The PDK used here is IHP SG13G2 with a modified .lib file: the timing, capacitance and power values were changed, while the .lef, .gds and wire RC files are unchanged. All results below are for the modified .lib, and differ from what the original PDK gives.

[src/rtl/event_sequencer.sv]
// event_sequencer: round-robin arbiter that turns event requests into a one-hot
// trigger bus, with pairwise event aliasing and an in-line in-order checker.
module event_sequencer #(
    parameter int N_EVT = 3,
    parameter int IDX_W = 2,
    parameter int TMO   = 16
) (
    input  logic             clk,
    input  logic             rst,
    input  logic [N_EVT-1:0] req,
    output logic [N_EVT-1:0] ack,
    output logic [N_EVT-1:0] evt_trig,
    input  logic             merge_wr,
    input  logic [IDX_W-1:0] merge_a,
    input  logic [IDX_W-1:0] merge_b,
    output logic             seq_done,
    output logic             seq_fail,
    output logic [IDX_W-1:0] exp_idx,
    output logic             busy
);
    localparam int             TW      = $clog2(TMO + 1);
    localparam logic [IDX_W:0] N_EVT_C = (IDX_W + 1)'(N_EVT);

    function automatic logic [IDX_W:0] popcount(input logic [N_EVT-1:0] v);
        logic [IDX_W:0] c;
        c = '0;
        for (int i = 0; i < N_EVT; i++) begin
            c = c + (IDX_W + 1)'(v[i]);
        end
        return c;
    endfunction

    logic [N_EVT-1:0][N_EVT-1:0] grp;
    logic [IDX_W-1:0]            ptr;
    logic [TW-1:0]               tmo_cnt;

    logic [N_EVT-1:0] elig_p0;
    logic [N_EVT-1:0] trig_p0;
    logic [IDX_W-1:0] gnt_p0;
    logic [IDX_W-1:0] hi_g;
    logic [IDX_W-1:0] lo_g;
    logic             hi_found;
    logic             vld_p0;

    // Stage 0: round-robin pick among requesters not acked last cycle
    assign elig_p0 = req & ~ack;

    always_comb begin
        hi_found = 1'b0;
        hi_g     = '0;
        lo_g     = '0;
        vld_p0   = 1'b0;
        // Descending scan leaves the lowest eligible index at/after ptr in hi_g
        // and the lowest eligible index overall in lo_g (the wrap-around case).
        for (int i = N_EVT - 1; i >= 0; i--) begin
            if (elig_p0[i]) begin
                vld_p0 = 1'b1;
                lo_g   = IDX_W'(i);
                if (IDX_W'(i) >= ptr) begin
                    hi_found = 1'b1;
                    hi_g     = IDX_W'(i);
                end
            end
        end
        gnt_p0 = hi_found ? hi_g : lo_g;
    end

    assign trig_p0 = (N_EVT'(1) << gnt_p0) | grp[gnt_p0];

    // Stage 1: registered grant, trigger, pointer and merge table
    always_ff @(posedge clk) begin
        if (rst) begin
            ack      <= '0;
            evt_trig <= '0;
            ptr      <= '0;
            grp      <= '0;
        end else begin
            ack      <= vld_p0 ? (N_EVT'(1) << gnt_p0) : '0;
            evt_trig <= vld_p0 ? trig_p0 : '0;
            if (vld_p0) begin
                ptr <= (int'(gnt_p0) == N_EVT - 1) ? '0 : gnt_p0 + 1'b1;
            end
            if (merge_wr && (merge_a != merge_b) &&
                ({1'b0, merge_a} < N_EVT_C) && ({1'b0, merge_b} < N_EVT_C)) begin
                grp[merge_a][merge_b] <= 1'b1;
                grp[merge_b][merge_a] <= 1'b1;
            end
        end
    end

    logic [N_EVT-1:0] fp_p1;
    logic [N_EVT-1:0] sh_p1;
    logic [IDX_W:0]   sum_p1;
    logic             adv_p1;

    // Drop already-seen events; remaining bits must start at exp_idx and be contiguous
    assign fp_p1  = evt_trig & ~((N_EVT'(1) << exp_idx) - N_EVT'(1));
    assign sh_p1  = fp_p1 >> exp_idx;
    assign adv_p1 = sh_p1[0] && ((sh_p1 & (sh_p1 + N_EVT'(1))) == '0);
    assign sum_p1 = {1'b0, exp_idx} + popcount(fp_p1);
    assign busy   = (exp_idx != '0);

    // Stage 2: order checker and idle timeout
    always_ff @(posedge clk) begin
        if (rst) begin
            exp_idx  <= '0;
            tmo_cnt  <= '0;
            seq_done <= 1'b0;
            seq_fail <= 1'b0;
        end else begin
            seq_done <= 1'b0;
            seq_fail <= 1'b0;
            if (fp_p1 != '0) begin
                tmo_cnt <= '0;
                if (!adv_p1) begin
                    seq_fail <= 1'b1;
                    exp_idx  <= '0;
                end else if (sum_p1 == N_EVT_C) begin
                    seq_done <= 1'b1;
                    exp_idx  <= '0;
                end else begin
                    exp_idx <= sum_p1[IDX_W-1:0];
                end
            end else if (busy) begin
                if (tmo_cnt == TW'(TMO - 1)) begin
                    seq_fail <= 1'b1;
                    exp_idx  <= '0;
                    tmo_cnt  <= '0;
                end else begin
                    tmo_cnt <= tmo_cnt + 1'b1;
                end
            end else begin
                tmo_cnt <= '0;
            end
        end
    end
endmodule

[config.mk]
export PLATFORM = ihp-sg13g2
export DESIGN_NAME = event_sequencer
export DESIGN_NICKNAME = d
export VERILOG_FILES = /design/src/rtl/event_sequencer.sv
export SDC_FILE = /design/constraint.sdc
export NUM_CORES = 1
export LEC_CHECK = 0
export BUFFER_PORTS_ARGS = -buffer_cell sg13g2_buf_2
export CORE_AREA = 18 18 81 84
export DETAILED_ROUTE_END_ITERATION = 8
export DIE_AREA = 0 0 99 102
export GPL_TIMING_DRIVEN = 0
export LIB_FILES = /design/modified/sg13g2_stdcell_typ_1p20V_25C.lib
export PLACE_DENSITY = 0.82
export SLEW_MARGIN = 15
export SYNTH_ARGS = -nofsm -noshare
export SYNTH_HDL_FRONTEND = slang
export SYNTH_SLANG_ARGS = --single-unit
[constraint.sdc]
create_clock -name clk -period 1.76 [get_ports clk]
set_input_delay 0.088 -clock clk [delete_from_list [all_inputs] [get_ports clk]]
set_output_delay 0.088 -clock clk [all_outputs]
set_load 0.01 [all_outputs]
[ihp-sg13g2_excerpts/config.mk]
# From ihp-sg13g2/config.mk (excerpt)
# The design's config.mk overrides what is set with ?=.
export DONT_USE_CELLS += \
sg13g2_lgcp_1 \
sg13g2_sighold \
sg13g2_slgcp_1 \
sg13g2_dfrbp_2
export CORE_MARGIN ?= 17.5
export PLACE_DENSITY ?= 0.65
export MIN_ROUTING_LAYER    ?= Metal2
export MAX_ROUTING_LAYER    ?= Metal5
[ihp-sg13g2_excerpts/tech.lef]
# From ihp-sg13g2/lef/sg13g2_tech.lef (excerpt)
LAYER Metal2
  TYPE ROUTING ;
  DIRECTION VERTICAL ;
  PITCH 0.48 ;
  WIDTH 0.20 ;
END Metal2
LAYER Metal3
  TYPE ROUTING ;
  DIRECTION HORIZONTAL ;
  PITCH 0.42 ;
  WIDTH 0.20 ;
END Metal3
LAYER Metal4
  TYPE ROUTING ;
  DIRECTION VERTICAL ;
  PITCH 0.48 ;
  WIDTH 0.20 ;
END Metal4
LAYER Metal5
  TYPE ROUTING ;
  DIRECTION HORIZONTAL ;
  PITCH 0.42 ;
  WIDTH 0.20 ;
END Metal5
# From ihp-sg13g2/lef/sg13g2_stdcell.lef (excerpt)
SITE CoreSite
  CLASS CORE ;
  SIZE 0.48 BY 3.78 ;
END CoreSite
[ihp-sg13g2_excerpts/setRC.tcl]
# From ihp-sg13g2/setRC.tcl (excerpt)
# kohm/um and pF/um, for estimates until the routed wires are extracted.
set_layer_rc -layer Metal2 -resistance 2.53519E-03 -capacitance 1.69121E-04
set_layer_rc -layer Metal3 -resistance 1.54329E-03 -capacitance 1.82832E-04
set_layer_rc -layer Metal4 -resistance 6.31424E-04 -capacitance 1.66454E-04
set_layer_rc -layer Metal5 -resistance 6.84051E-04 -capacitance 8.57431E-05
set_wire_rc -signal -resistance 2.07259E-03 -capacitance 1.73072E-04
set_wire_rc -clock -resistance 2.48603E-03 -capacitance 1.44812E-04
[ihp-sg13g2_excerpts/modified/cells.lib]
/* Modified .lib (not the original IHP SG13G2 values) */
/* Excerpt of the modified library that the flow read. Cells: for some kinds of gate, the type with
   the most total area after synthesis (run 1). Some cells of the worst setup path after layout (run
   1) are included. Some of that path's arcs have their delay table, with only the index points near
   the path's slews and loads. Further tables are examples, with their first few index points only.
   Other cells, attributes and tables are omitted. */
/* /design/modified/sg13g2_stdcell_typ_1p20V_25C.lib (modified) */
library (sg13g2_stdcell_typ_1p20V_25C) {
  delay_model : table_lookup;
  capacitive_load_unit (1,pf);
  leakage_power_unit : "1pW";
  time_unit : "1ns";
  voltage_unit : "1V";
  nom_voltage : 1.2;
  power_lut_template (POWER_7x7ds1) {
    variable_1 : input_transition_time;
    variable_2 : total_output_net_capacitance;
  }
  lu_table_template (TIMING_DELAY_7x7ds1) {
    variable_1 : input_net_transition;
    variable_2 : total_output_net_capacitance;
  }
  power_lut_template (passive_POWER_7x1ds1) {
    variable_1 : input_transition_time;
  }
  cell (sg13g2_a21oi_1) {
    area : 9.072;
    cell_leakage_power : 176.295;
    pin (Y) {
      direction : "output";
      function : "!((A1*A2)+B1)";
      timing () {
        related_pin : "A2";
        timing_sense : negative_unate;
        timing_type : combinational;
        cell_rise (TIMING_DELAY_7x7ds1) {
          index_1 ("0.0966, 0.174");
          index_2 ("0.001, 0.0234, 0.039");
          values ( \
            "0.0423935, 0.112015, 0.158164", \
            "0.0510694, 0.126213, 0.172806" \
          );
        }
      }
      internal_power () {
        related_pin : "B1";
        rise_power (POWER_7x7ds1) {
          index_1 ("0.0186, 0.0966, 0.174");
          index_2 ("0.001, 0.0234, 0.039");
          values ( \
            "0.0019843, 0.00238021, 0.00234369", \
            "0.00193171, 0.00216001, 0.00220251", \
            "0.00206797, 0.00209228, 0.00214493" \
          );
        }
      }
    }
    pin (A1) {
      direction : "input";
      capacitance : 0.0036167;
      rise_capacitance : 0.0035831;
      fall_capacitance : 0.0036503;
    }
    pin (A2) {
      direction : "input";
      capacitance : 0.00365939;
      rise_capacitance : 0.00371498;
      fall_capacitance : 0.00360379;
    }
    pin (B1) {
      direction : "input";
      capacitance : 0.00345395;
      rise_capacitance : 0.00353856;
      fall_capacitance : 0.00336935;
    }
  }
  cell (sg13g2_and2_1) {
    area : 9.072;
    cell_leakage_power : 320.631;
    pin (X) {
      direction : "output";
      function : "(A*B)";
      timing () {
        related_pin : "A";
        timing_sense : positive_unate;
        timing_type : combinational;
        cell_rise (TIMING_DELAY_7x7ds1) {
          index_1 ("0.0186, 0.0966");
          index_2 ("0.001, 0.0234");
          values ( \
            "0.0338117, 0.0688918", \
            "0.0502285, 0.085805" \
          );
        }
      }
    }
    pin (A) {
      direction : "input";
      capacitance : 0.00277139;
      rise_capacitance : 0.00277336;
      fall_capacitance : 0.00276941;
    }
    pin (B) {
      direction : "input";
      capacitance : 0.00276437;
      rise_capacitance : 0.00282256;
      fall_capacitance : 0.00270619;
    }
  }
  cell (sg13g2_buf_1) {
    area : 7.2576;
    cell_leakage_power : 200.777;
    pin (X) {
      direction : "output";
      function : "A";
      timing () {
        related_pin : "A";
        timing_sense : positive_unate;
        timing_type : combinational;
        cell_rise (TIMING_DELAY_7x7ds1) {
          index_1 ("0.0186, 0.0966");
          index_2 ("0.001, 0.0234");
          values ( \
            "0.0273355, 0.0634233", \
            "0.0456359, 0.0820754" \
          );
        }
      }
    }
    pin (A) {
      direction : "input";
      capacitance : 0.0026029;
      rise_capacitance : 0.00263664;
      fall_capacitance : 0.00256916;
    }
  }
  cell (sg13g2_dfrbpq_1) {
    area : 48.9888;
    cell_leakage_power : 735.143;
    pin (Q) {
      direction : "output";
      function : "IQ";
      timing () {
        related_pin : "CLK";
        timing_sense : non_unate;
        timing_type : rising_edge;
        cell_rise (TIMING_DELAY_7x7ds1) {
          index_1 ("0.0186, 0.0966, 0.174");
          index_2 ("0.0234, 0.039, 0.0648");
          values ( \
            "0.190538, 0.22779, 0.289598", \
            "0.223344, 0.260695, 0.322196", \
            "0.245315, 0.282657, 0.344148" \
          );
        }
      }
    }
    pin (CLK) {
      direction : "input";
      capacitance : 0.00415452;
      rise_capacitance : 0.00445403;
      fall_capacitance : 0.0038051;
      internal_power () {
        rise_power (passive_POWER_7x1ds1) {
          index_1 ("0.0186, 0.0966");
          values ( \
            "0.00961072, 0.00927463" \
          );
        }
      }
    }
    pin (D) {
      direction : "input";
      capacitance : 0.00212943;
      rise_capacitance : 0.00211429;
      fall_capacitance : 0.00214458;
    }
    pin (RESET_B) {
      direction : "input";
      capacitance : 0.00762999;
      rise_capacitance : 0.00764488;
      fall_capacitance : 0.00761757;
    }
    ff (IQ,IQN) {
      clear : "RESET_B'";
      clocked_on : "CLK";
      next_state : "D";
    }
  }
  cell (sg13g2_inv_1) {
    area : 5.4432;
    cell_leakage_power : 84.4243;
    pin (Y) {
      direction : "output";
      function : "!(A)";
      timing () {
        related_pin : "A";
        timing_sense : negative_unate;
        timing_type : combinational;
        cell_rise (TIMING_DELAY_7x7ds1) {
          index_1 ("0.0186, 0.0966, 0.174");
          index_2 ("0.001, 0.0234, 0.039");
          values ( \
            "0.0201534, 0.083199, 0.125574", \
            "0.0390367, 0.124831, 0.168895", \
            "0.0484701, 0.157809, 0.207012" \
          );
        }
      }
    }
    pin (A) {
      direction : "input";
      capacitance : 0.00335492;
      rise_capacitance : 0.00341546;
      fall_capacitance : 0.00329438;
    }
  }
  cell (sg13g2_mux2_1) {
    area : 18.144;
    cell_leakage_power : 268.51;
    pin (X) {
      direction : "output";
      function : "(!S*A0)+(S*A1)";
      timing () {
        related_pin : "A0";
        timing_sense : positive_unate;
        timing_type : combinational;
        cell_rise (TIMING_DELAY_7x7ds1) {
          index_1 ("0.0186, 0.0966");
          index_2 ("0.001, 0.0234");
          values ( \
            "0.0614324, 0.116346", \
            "0.0890472, 0.144219" \
          );
        }
      }
    }
    pin (A0) {
      direction : "input";
      capacitance : 0.00372594;
      rise_capacitance : 0.00378283;
      fall_capacitance : 0.00366903;
    }
    pin (A1) {
      direction : "input";
      capacitance : 0.00386538;
      rise_capacitance : 0.00392205;
      fall_capacitance : 0.00380871;
    }
    pin (S) {
      direction : "input";
      capacitance : 0.00676742;
      rise_capacitance : 0.00682943;
      fall_capacitance : 0.0067054;
    }
  }
  cell (sg13g2_nand2b_2) {
    area : 14.5152;
    cell_leakage_power : 444.97;
    pin (Y) {
      direction : "output";
      function : "!(!A_N*B)";
      timing () {
        related_pin : "A_N";
        timing_sense : positive_unate;
        timing_type : combinational;
        cell_rise (TIMING_DELAY_7x7ds1) {
          index_1 ("0.0186, 0.0966");
          index_2 ("0.001, 0.0468");
          values ( \
            "0.0583943, 0.117158", \
            "0.09229, 0.151594" \
          );
        }
      }
    }
    pin (A_N) {
      direction : "input";
      capacitance : 0.0027276;
      rise_capacitance : 0.00276779;
      fall_capacitance : 0.00268743;
    }
    pin (B) {
      direction : "input";
      capacitance : 0.00696342;
      rise_capacitance : 0.00707839;
      fall_capacitance : 0.00684845;
    }
  }
  cell (sg13g2_nand3b_1) {
    area : 12.7008;
    pin (Y) {
      direction : "output";
      function : "!(!A_N*B*C)";
      timing () {
        related_pin : "C";
        timing_sense : negative_unate;
        timing_type : combinational;
        cell_fall (TIMING_DELAY_7x7ds1) {
          index_1 ("0.0186, 0.0966, 0.174, 0.3294");
          index_2 ("0.001, 0.0234");
          values ( \
            "0.0518018, 0.168827", \
            "0.0732907, 0.195178", \
            "0.0876598, 0.217604", \
            "0.107717, 0.256172" \
          );
        }
      }
    }
    pin (A_N) {
      direction : "input";
      capacitance : 0.00275597;
      rise_capacitance : 0.00279312;
      fall_capacitance : 0.00271881;
    }
    pin (B) {
      direction : "input";
      capacitance : 0.00368663;
      rise_capacitance : 0.0038177;
      fall_capacitance : 0.00355555;
    }
    pin (C) {
      direction : "input";
      capacitance : 0.0037074;
      rise_capacitance : 0.00385783;
      fall_capacitance : 0.00355698;
    }
  }
  cell (sg13g2_nor2_1) {
    area : 7.2576;
    cell_leakage_power : 189.066;
    pin (Y) {
      direction : "output";
      function : "!(A+B)";
      internal_power () {
        related_pin : "B";
        rise_power (POWER_7x7ds1) {
          index_1 ("0.0186, 0.0966, 0.174");
          index_2 ("0.001, 0.0234, 0.039");
          values ( \
            "0.00188939, 0.00224278, 0.0022449", \
            "0.00181883, 0.00202853, 0.00205858", \
            "0.00194916, 0.00200982, 0.00202593" \
          );
        }
      }
    }
    pin (A) {
      direction : "input";
      capacitance : 0.00331434;
      rise_capacitance : 0.00328328;
      fall_capacitance : 0.00334541;
    }
    pin (B) {
      direction : "input";
      capacitance : 0.00318178;
      rise_capacitance : 0.00326212;
      fall_capacitance : 0.00310142;
    }
  }
  cell (sg13g2_nor2_2) {
    area : 10.8864;
    pin (Y) {
      direction : "output";
      function : "!(A+B)";
      timing () {
        related_pin : "B";
        timing_sense : negative_unate;
        timing_type : combinational;
        cell_fall (TIMING_DELAY_7x7ds1) {
          index_1 ("0.0186, 0.0966, 0.174");
          index_2 ("0.001, 0.0234");
          values ( \
            "0.0150154, 0.0361839", \
            "0.0293613, 0.0661578", \
            "0.0369222, 0.0857766" \
          );
        }
      }
    }
    pin (A) {
      direction : "input";
      capacitance : 0.00632562;
      rise_capacitance : 0.00627578;
      fall_capacitance : 0.00637545;
    }
    pin (B) {
      direction : "input";
      capacitance : 0.00610871;
      rise_capacitance : 0.00626872;
      fall_capacitance : 0.00594869;
    }
  }
  cell (sg13g2_nor3_2) {
    area : 16.3296;
    pin (Y) {
      direction : "output";
      function : "!(A+B+C)";
      timing () {
        related_pin : "B";
        timing_sense : negative_unate;
        timing_type : combinational;
        cell_rise (TIMING_DELAY_7x7ds1) {
          index_1 ("0.0186, 0.0966");
          index_2 ("0.001, 0.0468, 0.078");
          values ( \
            "0.0491701, 0.20474, 0.30905", \
            "0.0678251, 0.226851, 0.331573" \
          );
        }
      }
    }
    pin (A) {
      direction : "input";
      capacitance : 0.00627806;
      rise_capacitance : 0.00620636;
      fall_capacitance : 0.00634976;
    }
    pin (B) {
      direction : "input";
      capacitance : 0.00626946;
      rise_capacitance : 0.00626766;
      fall_capacitance : 0.00627125;
    }
    pin (C) {
      direction : "input";
      capacitance : 0.00607332;
      rise_capacitance : 0.00626003;
      fall_capacitance : 0.00588659;
    }
  }
  cell (sg13g2_o21ai_1) {
    area : 9.072;
    cell_leakage_power : 290.006;
    pin (Y) {
      direction : "output";
      function : "!((A1+A2)*B1)";
      timing () {
        related_pin : "A1";
        timing_sense : negative_unate;
        timing_type : combinational;
        cell_rise (TIMING_DELAY_7x7ds1) {
          index_1 ("0.0186, 0.0966");
          index_2 ("0.001, 0.0234");
          values ( \
            "0.0447838, 0.14983", \
            "0.0638834, 0.171541" \
          );
        }
      }
    }
    pin (A1) {
      direction : "input";
      capacitance : 0.00505732;
      rise_capacitance : 0.00519627;
      fall_capacitance : 0.00491838;
    }
    pin (A2) {
      direction : "input";
      capacitance : 0.0050109;
      rise_capacitance : 0.00529131;
      fall_capacitance : 0.00473049;
    }
    pin (B1) {
      direction : "input";
      capacitance : 0.00481445;
      rise_capacitance : 0.00494943;
      fall_capacitance : 0.00467946;
    }
  }
  cell (sg13g2_or3_1) {
    area : 12.7008;
    cell_leakage_power : 197.515;
    pin (X) {
      direction : "output";
      function : "(A+B+C)";
      timing () {
        related_pin : "A";
        timing_sense : positive_unate;
        timing_type : combinational;
        cell_rise (TIMING_DELAY_7x7ds1) {
          index_1 ("0.0186, 0.0966");
          index_2 ("0.001, 0.0234, 0.039");
          values ( \
            "0.0529362, 0.108402, 0.144244", \
            "0.0864624, 0.142251, 0.178061" \
          );
        }
      }
    }
    pin (A) {
      direction : "input";
      capacitance : 0.00360598;
      rise_capacitance : 0.00362069;
      fall_capacitance : 0.00359129;
    }
    pin (B) {
      direction : "input";
      capacitance : 0.00351341;
      rise_capacitance : 0.00356449;
      fall_capacitance : 0.00346232;
    }
    pin (C) {
      direction : "input";
      capacitance : 0.00334028;
      rise_capacitance : 0.00347415;
      fall_capacitance : 0.00320642;
    }
  }
  cell (sg13g2_tiehi) {
    area : 7.2576;
    cell_leakage_power : 120.777;
    pin (L_HI) {
      direction : "output";
      function : "1";
    }
  }
  cell (sg13g2_xnor2_1) {
    area : 14.5152;
    cell_leakage_power : 270.726;
    pin (Y) {
      direction : "output";
      function : "!(A^B)";
      timing () {
        related_pin : "A";
        timing_sense : non_unate;
        timing_type : combinational;
        cell_rise (TIMING_DELAY_7x7ds1) {
          index_1 ("0.0186, 0.0966");
          index_2 ("0.001, 0.0234, 0.039");
          values ( \
            "0.0359014, 0.123034, 0.182389", \
            "0.0540789, 0.144265, 0.20386" \
          );
        }
      }
    }
    pin (A) {
      direction : "input";
      capacitance : 0.0069148;
      rise_capacitance : 0.00695563;
      fall_capacitance : 0.00687398;
    }
    pin (B) {
      direction : "input";
      capacitance : 0.00625862;
      rise_capacitance : 0.00628482;
      fall_capacitance : 0.00623242;
    }
  }
}
(results with the modified .lib)
# Use of the excerpt's cells after synthesis (run 1)
# synth_cell_usage
cell_type	count	area_um2
dfrbpq_1	23	1126.7
a21oi_1	15	136.1
nor2_1	16	116.1
nand2b_2	5	72.6
xnor2_1	4	58.1
inv_1	10	54.4
o21ai_1	6	54.4
nor3_2	3	49.0
and2_1	3	27.2
mux2_1	1	18.1
nand3b_1	1	12.7
or3_1	1	12.7
nor2_2	1	10.9
buf_1	1	7.3
tiehi	1	7.3
other types (16)	30	306.6
total	121	2070.2

# Cell delays on the worst setup path of the routed design (run 1)
# Loads are pin plus wire capacitance. Wire resistance can move a delay away from a plain table lookup.
# layout_launch
kind	flip-flop to flip-flop
launch_clk_at_ns	0.1109
# layout_path_arcs
cell_type	pins	edge_in_out	input_wire_delay_ns	input_slew_ns	fanout	load_pF	cell_delay_ns	out_arrival_ns
dfrbpq_1	CLK to Q	rise to rise	0.0000	0.0436	7	0.0340	0.2259	0.3368
nand3b_1	C to Y	rise to fall	0.0007	0.1232	2	0.0111	0.1344	0.4719
a21oi_1	A2 to Y	fall to rise	0.0002	0.1023	2	0.0108	0.0736	0.5457
nand2b_2	A_N to Y	rise to rise	0.0001	0.0607	3	0.0177	0.0981	0.6439
nor2_2	B to Y	rise to fall	0.0002	0.0450	1	0.0071	0.0270	0.6712
nor3_2	B to Y	fall to rise	0.0001	0.0221	1	0.0046	0.0623	0.7335
# layout_capture
arrival_ns	0.7336
required_time_ns	1.7652
setup_slack_ns	1.0317

(results with the modified .lib)
==> run summary, run 1 <==
Sequential group share of total power -> 65.0%
Hold endpoint -> seq_done
Maxcap violations -> 0
Max-fanout violation count -> 0
Iteration-0 DRC Markers -> 109
Sink Count -> 23
Clock Pin Slew Worst Setup and Hold Paths -> 0.04 ns
GPL Wtd Cong -> 0.5296
Root buffer cell -> buf_2
Required @ worst endpoint -> 1.77 ns
Sw frac -> 22.60%
Busiest grt layer -> Metal2
RSZ-0062 raised after global routing -> false
TritonCTS Buffers -> 5
Grt ovf -> 0
Final slew viol count -> 0
GR Util Metal2 -> 14.48%
Fraction of the mapped netlist area in simple logic gates -> 26.82%
CTS H-tree depth -> 2
Worst Setup Slack, final -> 1.032 ns
Cell count of the worst reg-to-reg path -> 5
Hold Path Class -> input pin to flop
Skew final -> 0.003496 ns
Seq/Total Area, Yosys -> 54.43%
Fmax -> 1373 MHz
WL/cell -> 18.94 um
Initial antenna violation count -> 0
Post-synthesis mux area share -> 0.8764%
Flip-flop and latch count after synthesis -> 23
Commonest non-fill, non-tap cells in the layout -> buf_2 (25), dfrbpq_1 (23), tiehi (23)
Global Route Usage Sum -> 4.975%
Pleak -> 210.1 nW
Ports -> 21
Minimum clock period -> 0.7283 ns
CP startpoint kind -> flop
DP Worst Slack -> 1.041 ns
First-pass GRT wire length -> 5378 um
Yosys warnings -> 1
Fraction of layout cells with a size suffix above 1 -> 22.35%
HP Start -> rst
Largest net degree at the start of global routing -> 9
FF-to-FF End -> evt_trig[0]
Worst Setup Path Type -> flop to flop
Worst r2r src -> ptr[1]
Fin area -> 2478 um2
DRC viols -> 0
Die H -> 102 um
Resize count post-CTS -> 0
Cell row count -> 17
Psw -> 0.2342 mW
Initial Utilization -> 51.63%
Multi-input gate area -> 874.5 um2
FF+latch area -> 1127 um2
Synth cell types -> 31
Final antenna-violating net count -> 0
Core Region -> 4010 um2
Clock Latency Late Sink -> 0.11 ns
Vias per cell -> 5.365
CTS tree -> done
HPWL after DPL -> 2610 um
Final period util -> 41.38%
Setup Buffers After CTS -> 0
Max clock buf depth -> 2
DR vias -> 912
Hold path depth -> 2
Clock power frac -> 21.7%
WL final -> 3219 um
Final hold viol count -> 0
Post-synthesis compound-gate area fraction -> 11.04%
Largest fanout on the critical path -> 7
Most common cell after layout, fill and taps aside -> buf_2
Mapped Cells -> 121
PortBufs -> 20
Area Overhead vs Synth -> 19.72%
First-pass detailed-route iteration total -> 4
Fin Setup TNS -> 0 ns
Vias in the first global route -> 897
Metal4 usage -> 0%
N_diodes -> 0
Largest family of logic cells by synthesized area -> simple AND/OR/NAND/NOR gates
Total Power -> 1.036 mW
Setup Viol. Count Final -> 0
Tapcells -> 0
Nets@finish -> 181
Synthesized area -> 2070 um2
CP endpoint kind -> flop
Status -> finished clean
Tightest Pin Transition -> 0.1712 ns
Maximum VDD drop -> 4467 uV
Placed cell areas -> 2419 um2
R2R Setup Slk -> 1.03 ns
Die W -> 99 um
CTS Hold Bufs -> 0
Logic pwr share -> 13.3%
Pwr/cell area -> 418.1 nW/um2
Worst EP arrival -> 0.73 ns
Int Pwr -> 0.8018 mW
Slew margin rel. -> 93.17%
Post-Syn Area per Cell -> 17.11 um2
Xor/xnor share of the synthesized area -> 3.506%
GR Util Metal3 -> 6.280%
Fill count -> 211
Die area -> 10100 um2
## synth_stat cells (all sizes together)
library cell	number	area [um2]
xnor2	4	58.06
a221oi	1	14.52
nor4	3	32.66
nand3b	1	12.70
or3	1	12.70
or2	2	19.96
and2	3	27.22
dfrbpq	23	1127
mux2	1	18.14
a22oi	1	10.85
nor3	6	76.20
a21oi	15	136.1
tiehi	1	7.258
nand3	3	27.22
inv	10	54.43
and4	1	14.52
nand2b	6	81.65
nand2	4	29.03
xor2	1	14.52
buf	1	7.258
and3	1	12.70
nor2	17	127.0
nand4	1	10.89
a21o	1	12.70
nor2b	7	70.76
o21ai	6	54.43
## how the worst max path moves through the flow
| stage | from | endpoint | slack (ns) |
|---|---|---|---|
| 2_1_floorplan | ptr[1] | evt_trig[0] | 1.13 |
| 3_3_place_gp | ptr[1] | evt_trig[0] | 1.08 |
| 3_5_place_dp | ptr[1] | evt_trig[0] | 1.04 |
| 4_1_cts | ptr[1] | evt_trig[0] | 1.02 |
| 5_1_grt | ptr[1] | evt_trig[0] | 0.95 |
| 6_report | ptr[1] | evt_trig[0] | 1.03 |
## power groups by stage
stage          logic, mW  clock network (mW)  registers, mW
2_1_floorplan     0.0855                   0          0.681
3_3_place_gp       0.131                   0          0.679
3_5_place_dp       0.137                   0          0.681
4_1_cts            0.138               0.231          0.673
5_1_grt            0.153               0.256          0.676
6_report           0.138               0.225          0.673
## stage by stage
| step | instances | hold slack (ns) | utilization [%] |
|---|---|---|---|
| global route | 170 | 0.06474 | 61.81 |
| floorplan | 143 | 0.1365 | - |
| detailed placement | 164 | 0.1915 | 60.32 |
| global placement | 163 | 0.1909 | 60.14 |
| CTS | 170 | 0.07014 | 61.81 |
| finish | 170 | 0.07377 | 61.81 |
## layout make-up
cell class / instances / share of cell area (%)
Sequential cell: 23 / 45.46
Multi-Input combinational cell: 86 / 35.29
Timing Repair Buffer: 21 / 7.613
Tie cell: 23 / 6.735
Clock buffer: 6 / 2.416
Inverter: 10 / 2.196
Buffer: 1 / 0.2928
## registers in the layout (all words and copies together) (netlist names)
name	flops
evt_trig	3
exp_idx	2
seq_fail	1
ptr	2
ack	3
seq_done	1
tmo_cnt	5
grp	6
## critical path, cell delays in order, from the launching register on
cell	delay, ns
dfrbpq_1	0.23
nand3b_1	0.13
a21oi_1	0.07
nand2b_2	0.10
nor2_2	0.03
nor3_2	0.06
## layer usage
layer | up-vias | wire length, um | part of all wire [%]
Metal5 | - | 0 | 0
Metal4 | 0 | 117 | 3.6
Metal3 | 26 | 1094 | 34
Metal2 | 385 | 2007 | 62
Metal1 | 501 | - | -
## logic make-up (layout without fill, tap and decap cells)
kind of cell / count (synthesis) / count (layout)
mux: 1 / 1
buf+inv: 11 / 38
flops: 23 / 23
other cells: 1 / 23
compound gates: 24 / 24
xor+xnor: 5 / 5
simple gates: 56 / 56
Power figures use the tool's default switching activity.
==> run 2: changes to the inputs <==
==> constraint.sdc (replaced) <==
create_clock -name clk -period 0.8 [get_ports clk]
set_input_delay 0.04 -clock clk [delete_from_list [all_inputs] [get_ports clk]]
set_output_delay 0.04 -clock clk [all_outputs]
set_load 0.01 [all_outputs]
(results with the modified .lib)
==> run 2 against run 1 <==
Compared with the run above: clock power grew 120%; critical path type unchanged; flip-flop and latch count unchanged; via count is 0.33% higher; highest routed layer unchanged; combinational power rose by 120%; non-clock buffer count increased by 1; worst hold slack worse by 0.049 ns.
==> run summary, run 2 (synthesis results as in run 1) <==
WL/cell -> 18.93 um
Maxcap violations -> 0
CP cell instances -> nand3b_1 -> buf_2 -> a21oi_1 -> nand2b_2 -> nor2_2 -> nor3_2
First-pass detailed-route iteration total -> 4
Die H -> 102 um
CTS tree -> done
Cell count of the worst reg-to-reg path -> 6
Minimum clock period -> 0.7276 ns
Hold Path Class -> input pin to flop
Die W -> 99 um
Max FFs per register -> 6
Root buffer cell -> buf_2
Slew margin rel. -> 93.17%
Final antenna-violating net count -> 0
Non-filler cells, final -> 171
Initial antenna violation count -> 0
Largest fanout on the critical path -> 7
HPWL after DPL -> 2610 um
Fmax -> 1374 MHz
CTS H-tree depth -> 2
Required @ worst endpoint -> 0.81 ns
Hold path depth -> 2
Top reg by flops -> grp
Biggest regs -> grp (6), tmo_cnt (5)
Worst Setup Path Type -> flop to flop
Vias per cell -> 5.351
Sink Count -> 23
Final slew viol count -> 0
PortBufs -> 20
Grt ovf -> 0
Fin area -> 2488 um2
RSZ-0062 raised after global routing -> false
Clock Latency Late Sink -> 0.11 ns
Pleak -> 209.6 nW
Worst path slowest cell -> dfrbpq_1
Initial Utilization -> 51.63%
Clock Pin Slew Worst Setup and Hold Paths -> 0.04 ns
WL final -> 3237 um
Family with the most delay on the worst path -> simple AND/OR/NAND/NOR gates
CP endpoint kind -> flop
Fin Setup TNS -> 0 ns
Tightest Pin Transition -> 0.1712 ns
Status -> finished clean
Crit path from -> ptr[1]
Area Overhead vs Synth -> 20.16%
Setup Viol. Count Final -> 0
Ports -> 21
Cell row count -> 17
CP Depth -> 6
CP startpoint kind -> flop
Worst r2r src -> ptr[1]
Final period util -> 90.96%
Multi-input gate area -> 874.5 um2
Total Power -> 2.283 mW
Max-fanout violation count -> 0
Maximum VDD drop -> 9892 uV
GPL Wtd Cong -> 0.5296
FF+latch area -> 1127 um2
N_diodes -> 0
Nets@finish -> 182
DR vias -> 915
Pwr/cell area -> 917.7 nW/um2
WP buf/inv -> 1
Core Region -> 4010 um2
Final hold viol count -> 0
Fill count -> 210
Die area -> 10100 um2
DRC viols -> 0
TritonCTS Buffers -> 5
Global Route Usage Sum -> 4.975%
Placed Instances -> 164
Max clock buf depth -> 2
CP max stage delay -> 0.23 ns
Skew final -> 0.003631 ns
Vias in the first global route -> 897
Largest net degree at the start of global routing -> 9
Fraction of layout cells with a size suffix above 1 -> 22.81%
First-pass GRT wire length -> 5378 um
Most common cell after layout, fill and taps aside -> buf_2
Tapcells -> 0
Placed cell areas -> 2419 um2
HP Start -> rst
Commonest non-fill, non-tap cells in the layout -> buf_2 (26), dfrbpq_1 (23), tiehi (23)
Iteration-0 DRC Markers -> 102
Fin util -> 62.04%
Worst EP arrival -> 0.73 ns
==> run 2: layer usage <==
metal	wire, um	up-vias	track usage (%)
Metal5	0	-	0
Metal4	115	0	0
Metal3	1108	22	6.280
Metal2	2013	389	14.48
Metal1	-	504	-
==> run 2: cell type report <==
cell class	instances	area share, %
inverters	10	2.188
plain buffers	1	0.2918
repair buffers	22	7.950
flip-flops and latches	23	45.30
clock buffers	6	2.407
tie cells	23	6.710
multi-input cells	86	35.16
==> run 2: per-stage QoR <==
step	worst slack [ns]	hold WS (ns)
after global routing	0.02470	0.01674
after global placement	0.1159	0.1429
final	0.07236	0.02522
after floorplan	0.1714	0.08846
after CTS	0.06368	0.02214
after detailed placement	0.08086	0.1435
==> run 2: path summary, 6_finish.rpt <==
check	endpoint	slack [ns]
setup reg to reg	evt_trig[0]	0.07
hold / removal	seq_done	0.03
setup / recovery	evt_trig[0]	0.07
hold reg to reg	tmo_cnt[4]	0.22
==> run 2: repair_timing <==
item                       CTS  global route
setup endpoints to repair    0             2
setup buffers                0             1
hold buffers                 0             0
hold endpoints to repair     0             0
resized for setup            0             0
==> run 2: where the power goes <==
| group | switching (mW) | internal [mW] |
|---|---|---|
| clock network | 0.290 | 0.205 |
| logic | 0.176 | 0.130 |
| registers | 0.0515 | 1.43 |
==> run 3: changes to the inputs <==
--- a/config.mk
+++ b/config.mk
@@ -7,11 +7,12 @@
 export LEC_CHECK = 0
 export BUFFER_PORTS_ARGS = -buffer_cell sg13g2_buf_2
 export CORE_AREA = 18 18 81 84
+export CTS_BUF_LIST = sg13g2_buf_8
 export DETAILED_ROUTE_END_ITERATION = 8
 export DIE_AREA = 0 0 99 102
 export GPL_TIMING_DRIVEN = 0
 export LIB_FILES = /design/modified/sg13g2_stdcell_typ_1p20V_25C.lib
-export PLACE_DENSITY = 0.82
+export PLACE_DENSITY = 0.75
 export SLEW_MARGIN = 15
 export SYNTH_ARGS = -nofsm -noshare
 export SYNTH_HDL_FRONTEND = slang
(results with the modified .lib)
==> run 3 against run 2 <==
Compared with the run above: combinational power fell by 1%; critical path type unchanged; final cell count fell by 0.58%; count of clock-buffer cells in the layout fell by 1; highest routed layer unchanged; utilization rose by 1.4 points; clock skew fell by 0.0030 ns; cell area rose by 2.2%; largest power group unchanged; total power rose by 18%; sequential power barely moved; worst hold slack improved by 0.042 ns.
==> run summary, run 3 (synthesis results as in run 1) <==
Max-fanout violation count -> 0
Logic pwr share -> 11.3%
Clock Pin Slew Worst Setup and Hold Paths -> 0.02 ns
Fill count -> 199
WP buf/inv -> 0
DRC viols -> 0
Minimum clock period -> 0.7193 ns
Root buffer cell -> buf_8
Psw -> 0.5663 mW
CP cell instances -> nand3b_1 -> a21oi_1 -> nand2b_2 -> nor2_2 -> nor3_2
Worst EP arrival -> 0.69 ns
DP Worst Slack -> 0.08280 ns
Setup Viol. Count Final -> 0
Initial antenna violation count -> 0
Min Hold Slack -> 0.06691 ns
PortBufs -> 20
Final antenna-violating net count -> 0
Worst path slowest cell -> dfrbpq_1
Clock Latency Late Sink -> 0.08 ns
CP endpoint kind -> flop
Max FFs per register -> 6
Setup Buffers After CTS -> 0
Metal2 wire length -> 1739 um
Resize count post-CTS -> 0
HPWL after DPL -> 2609 um
Nets@finish -> 181
Fin Setup TNS -> 0 ns
Non-filler cells, final -> 170
Sw frac -> 21.05%
Largest fanout on the critical path -> 7
Placed cell areas -> 2419 um2
Die W -> 99 um
Fin area -> 2542 um2
Pwr/cell area -> 1058 nW/um2
Fin util -> 63.39%
Largest net degree at the start of global routing -> 9
Fmax -> 1390 MHz
RSZ-0062 raised after global routing -> false
Initial Utilization -> 51.63%
Slew margin rel. -> 93.56%
Cell row count -> 17
Final hold viol count -> 0
CTS Hold Bufs -> 0
Global Route Usage Sum -> 5.017%
Max clock buf depth -> 2
Core Region -> 4010 um2
WL final -> 3248 um
Placed Instances -> 164
Die area -> 10100 um2
Maximum VDD drop -> 10810 uV
Tapcells -> 0
Final period util -> 89.91%
DR vias -> 906
Grt ovf -> 0
Pleak -> 210.1 nW
WL/cell -> 19.11 um
FF+latch area -> 1127 um2
Ports -> 21
Iteration-0 DRC Markers -> 57
Commonest non-fill, non-tap cells in the layout -> dfrbpq_1 (23), tiehi (23), buf_2 (20)
WL Metal3 -> 1344 um
Tightest Pin Transition -> 0.1616 ns
Sink Count -> 23
Top reg by flops -> grp
Vias in the first global route -> 936
Final slew viol count -> 0
Worst Setup Slack, final -> 0.08072 ns
CTS H-tree depth -> 2
WL Metal4 -> 164 um
CTS tree -> done
CP startpoint kind -> flop
Area Overhead vs Synth -> 22.79%
Vias per cell -> 5.329
Biggest regs -> grp (6), tmo_cnt (5)
CP max stage delay -> 0.21 ns
Clock power frac -> 33.2%
Total Power -> 2.690 mW
Hold Path Class -> input pin to flop
Maxcap violations -> 0
Worst Setup Path Type -> flop to flop
TritonCTS Buffers -> 5
Family with the most delay on the worst path -> simple AND/OR/NAND/NOR gates
First-pass GRT wire length -> 5500 um
Skew final -> 0.0006247 ns
Multi-input gate area -> 874.5 um2
Required @ worst endpoint -> 0.77 ns
Int Pwr -> 2.123 mW
Status -> finished clean
Fraction of layout cells with a size suffix above 1 -> 21.76%
Die H -> 102 um
Sequential group share of total power -> 55.5%
First-pass detailed-route iteration total -> 4
GPL Wtd Cong -> 0.5214
N_diodes -> 0
run 3: power by group through the flow:
stage / sequential (mW) / clock [mW] / combinational, mW
2_1_floorplan: 1.50 / 0 / 0.188
3_3_place_gp: 1.50 / 0 / 0.289
3_5_place_dp: 1.50 / 0 / 0.300
4_1_cts: 1.49 / 0.912 / 0.302
5_1_grt: 1.50 / 0.964 / 0.339
6_report: 1.49 / 0.894 / 0.303
run 3: layout make-up:
class | instances | area share, %
sequential | 23 | 44.33
buffer | 1 | 0.2855
tie | 23 | 6.567
timing repair buffer | 21 | 7.423
clock buffer | 5 | 4.640
multi-input combinational | 86 | 34.40
clock inverter | 1 | 0.2141
inverter | 10 | 2.141
run 3: path summary, 6_finish.rpt:
kind | startpoint | slack, ns | endpoint | depth (start not counted)
min | rst | 0.07 | seq_done | 2
max reg2reg | ptr[1] | 0.08 | evt_trig[0] | 5
min reg2reg | tmo_cnt[4] | 0.21 | tmo_cnt[4] | 1
max | ptr[1] | 0.08 | evt_trig[0] | 5
run 3: layer usage:
layer / GRT usage [%] / share of wire, %
Metal2: 13.26 / 54
Metal3: 6.986 / 41
Metal4: 0.5172 / 5.0
Metal5: 0 / 0
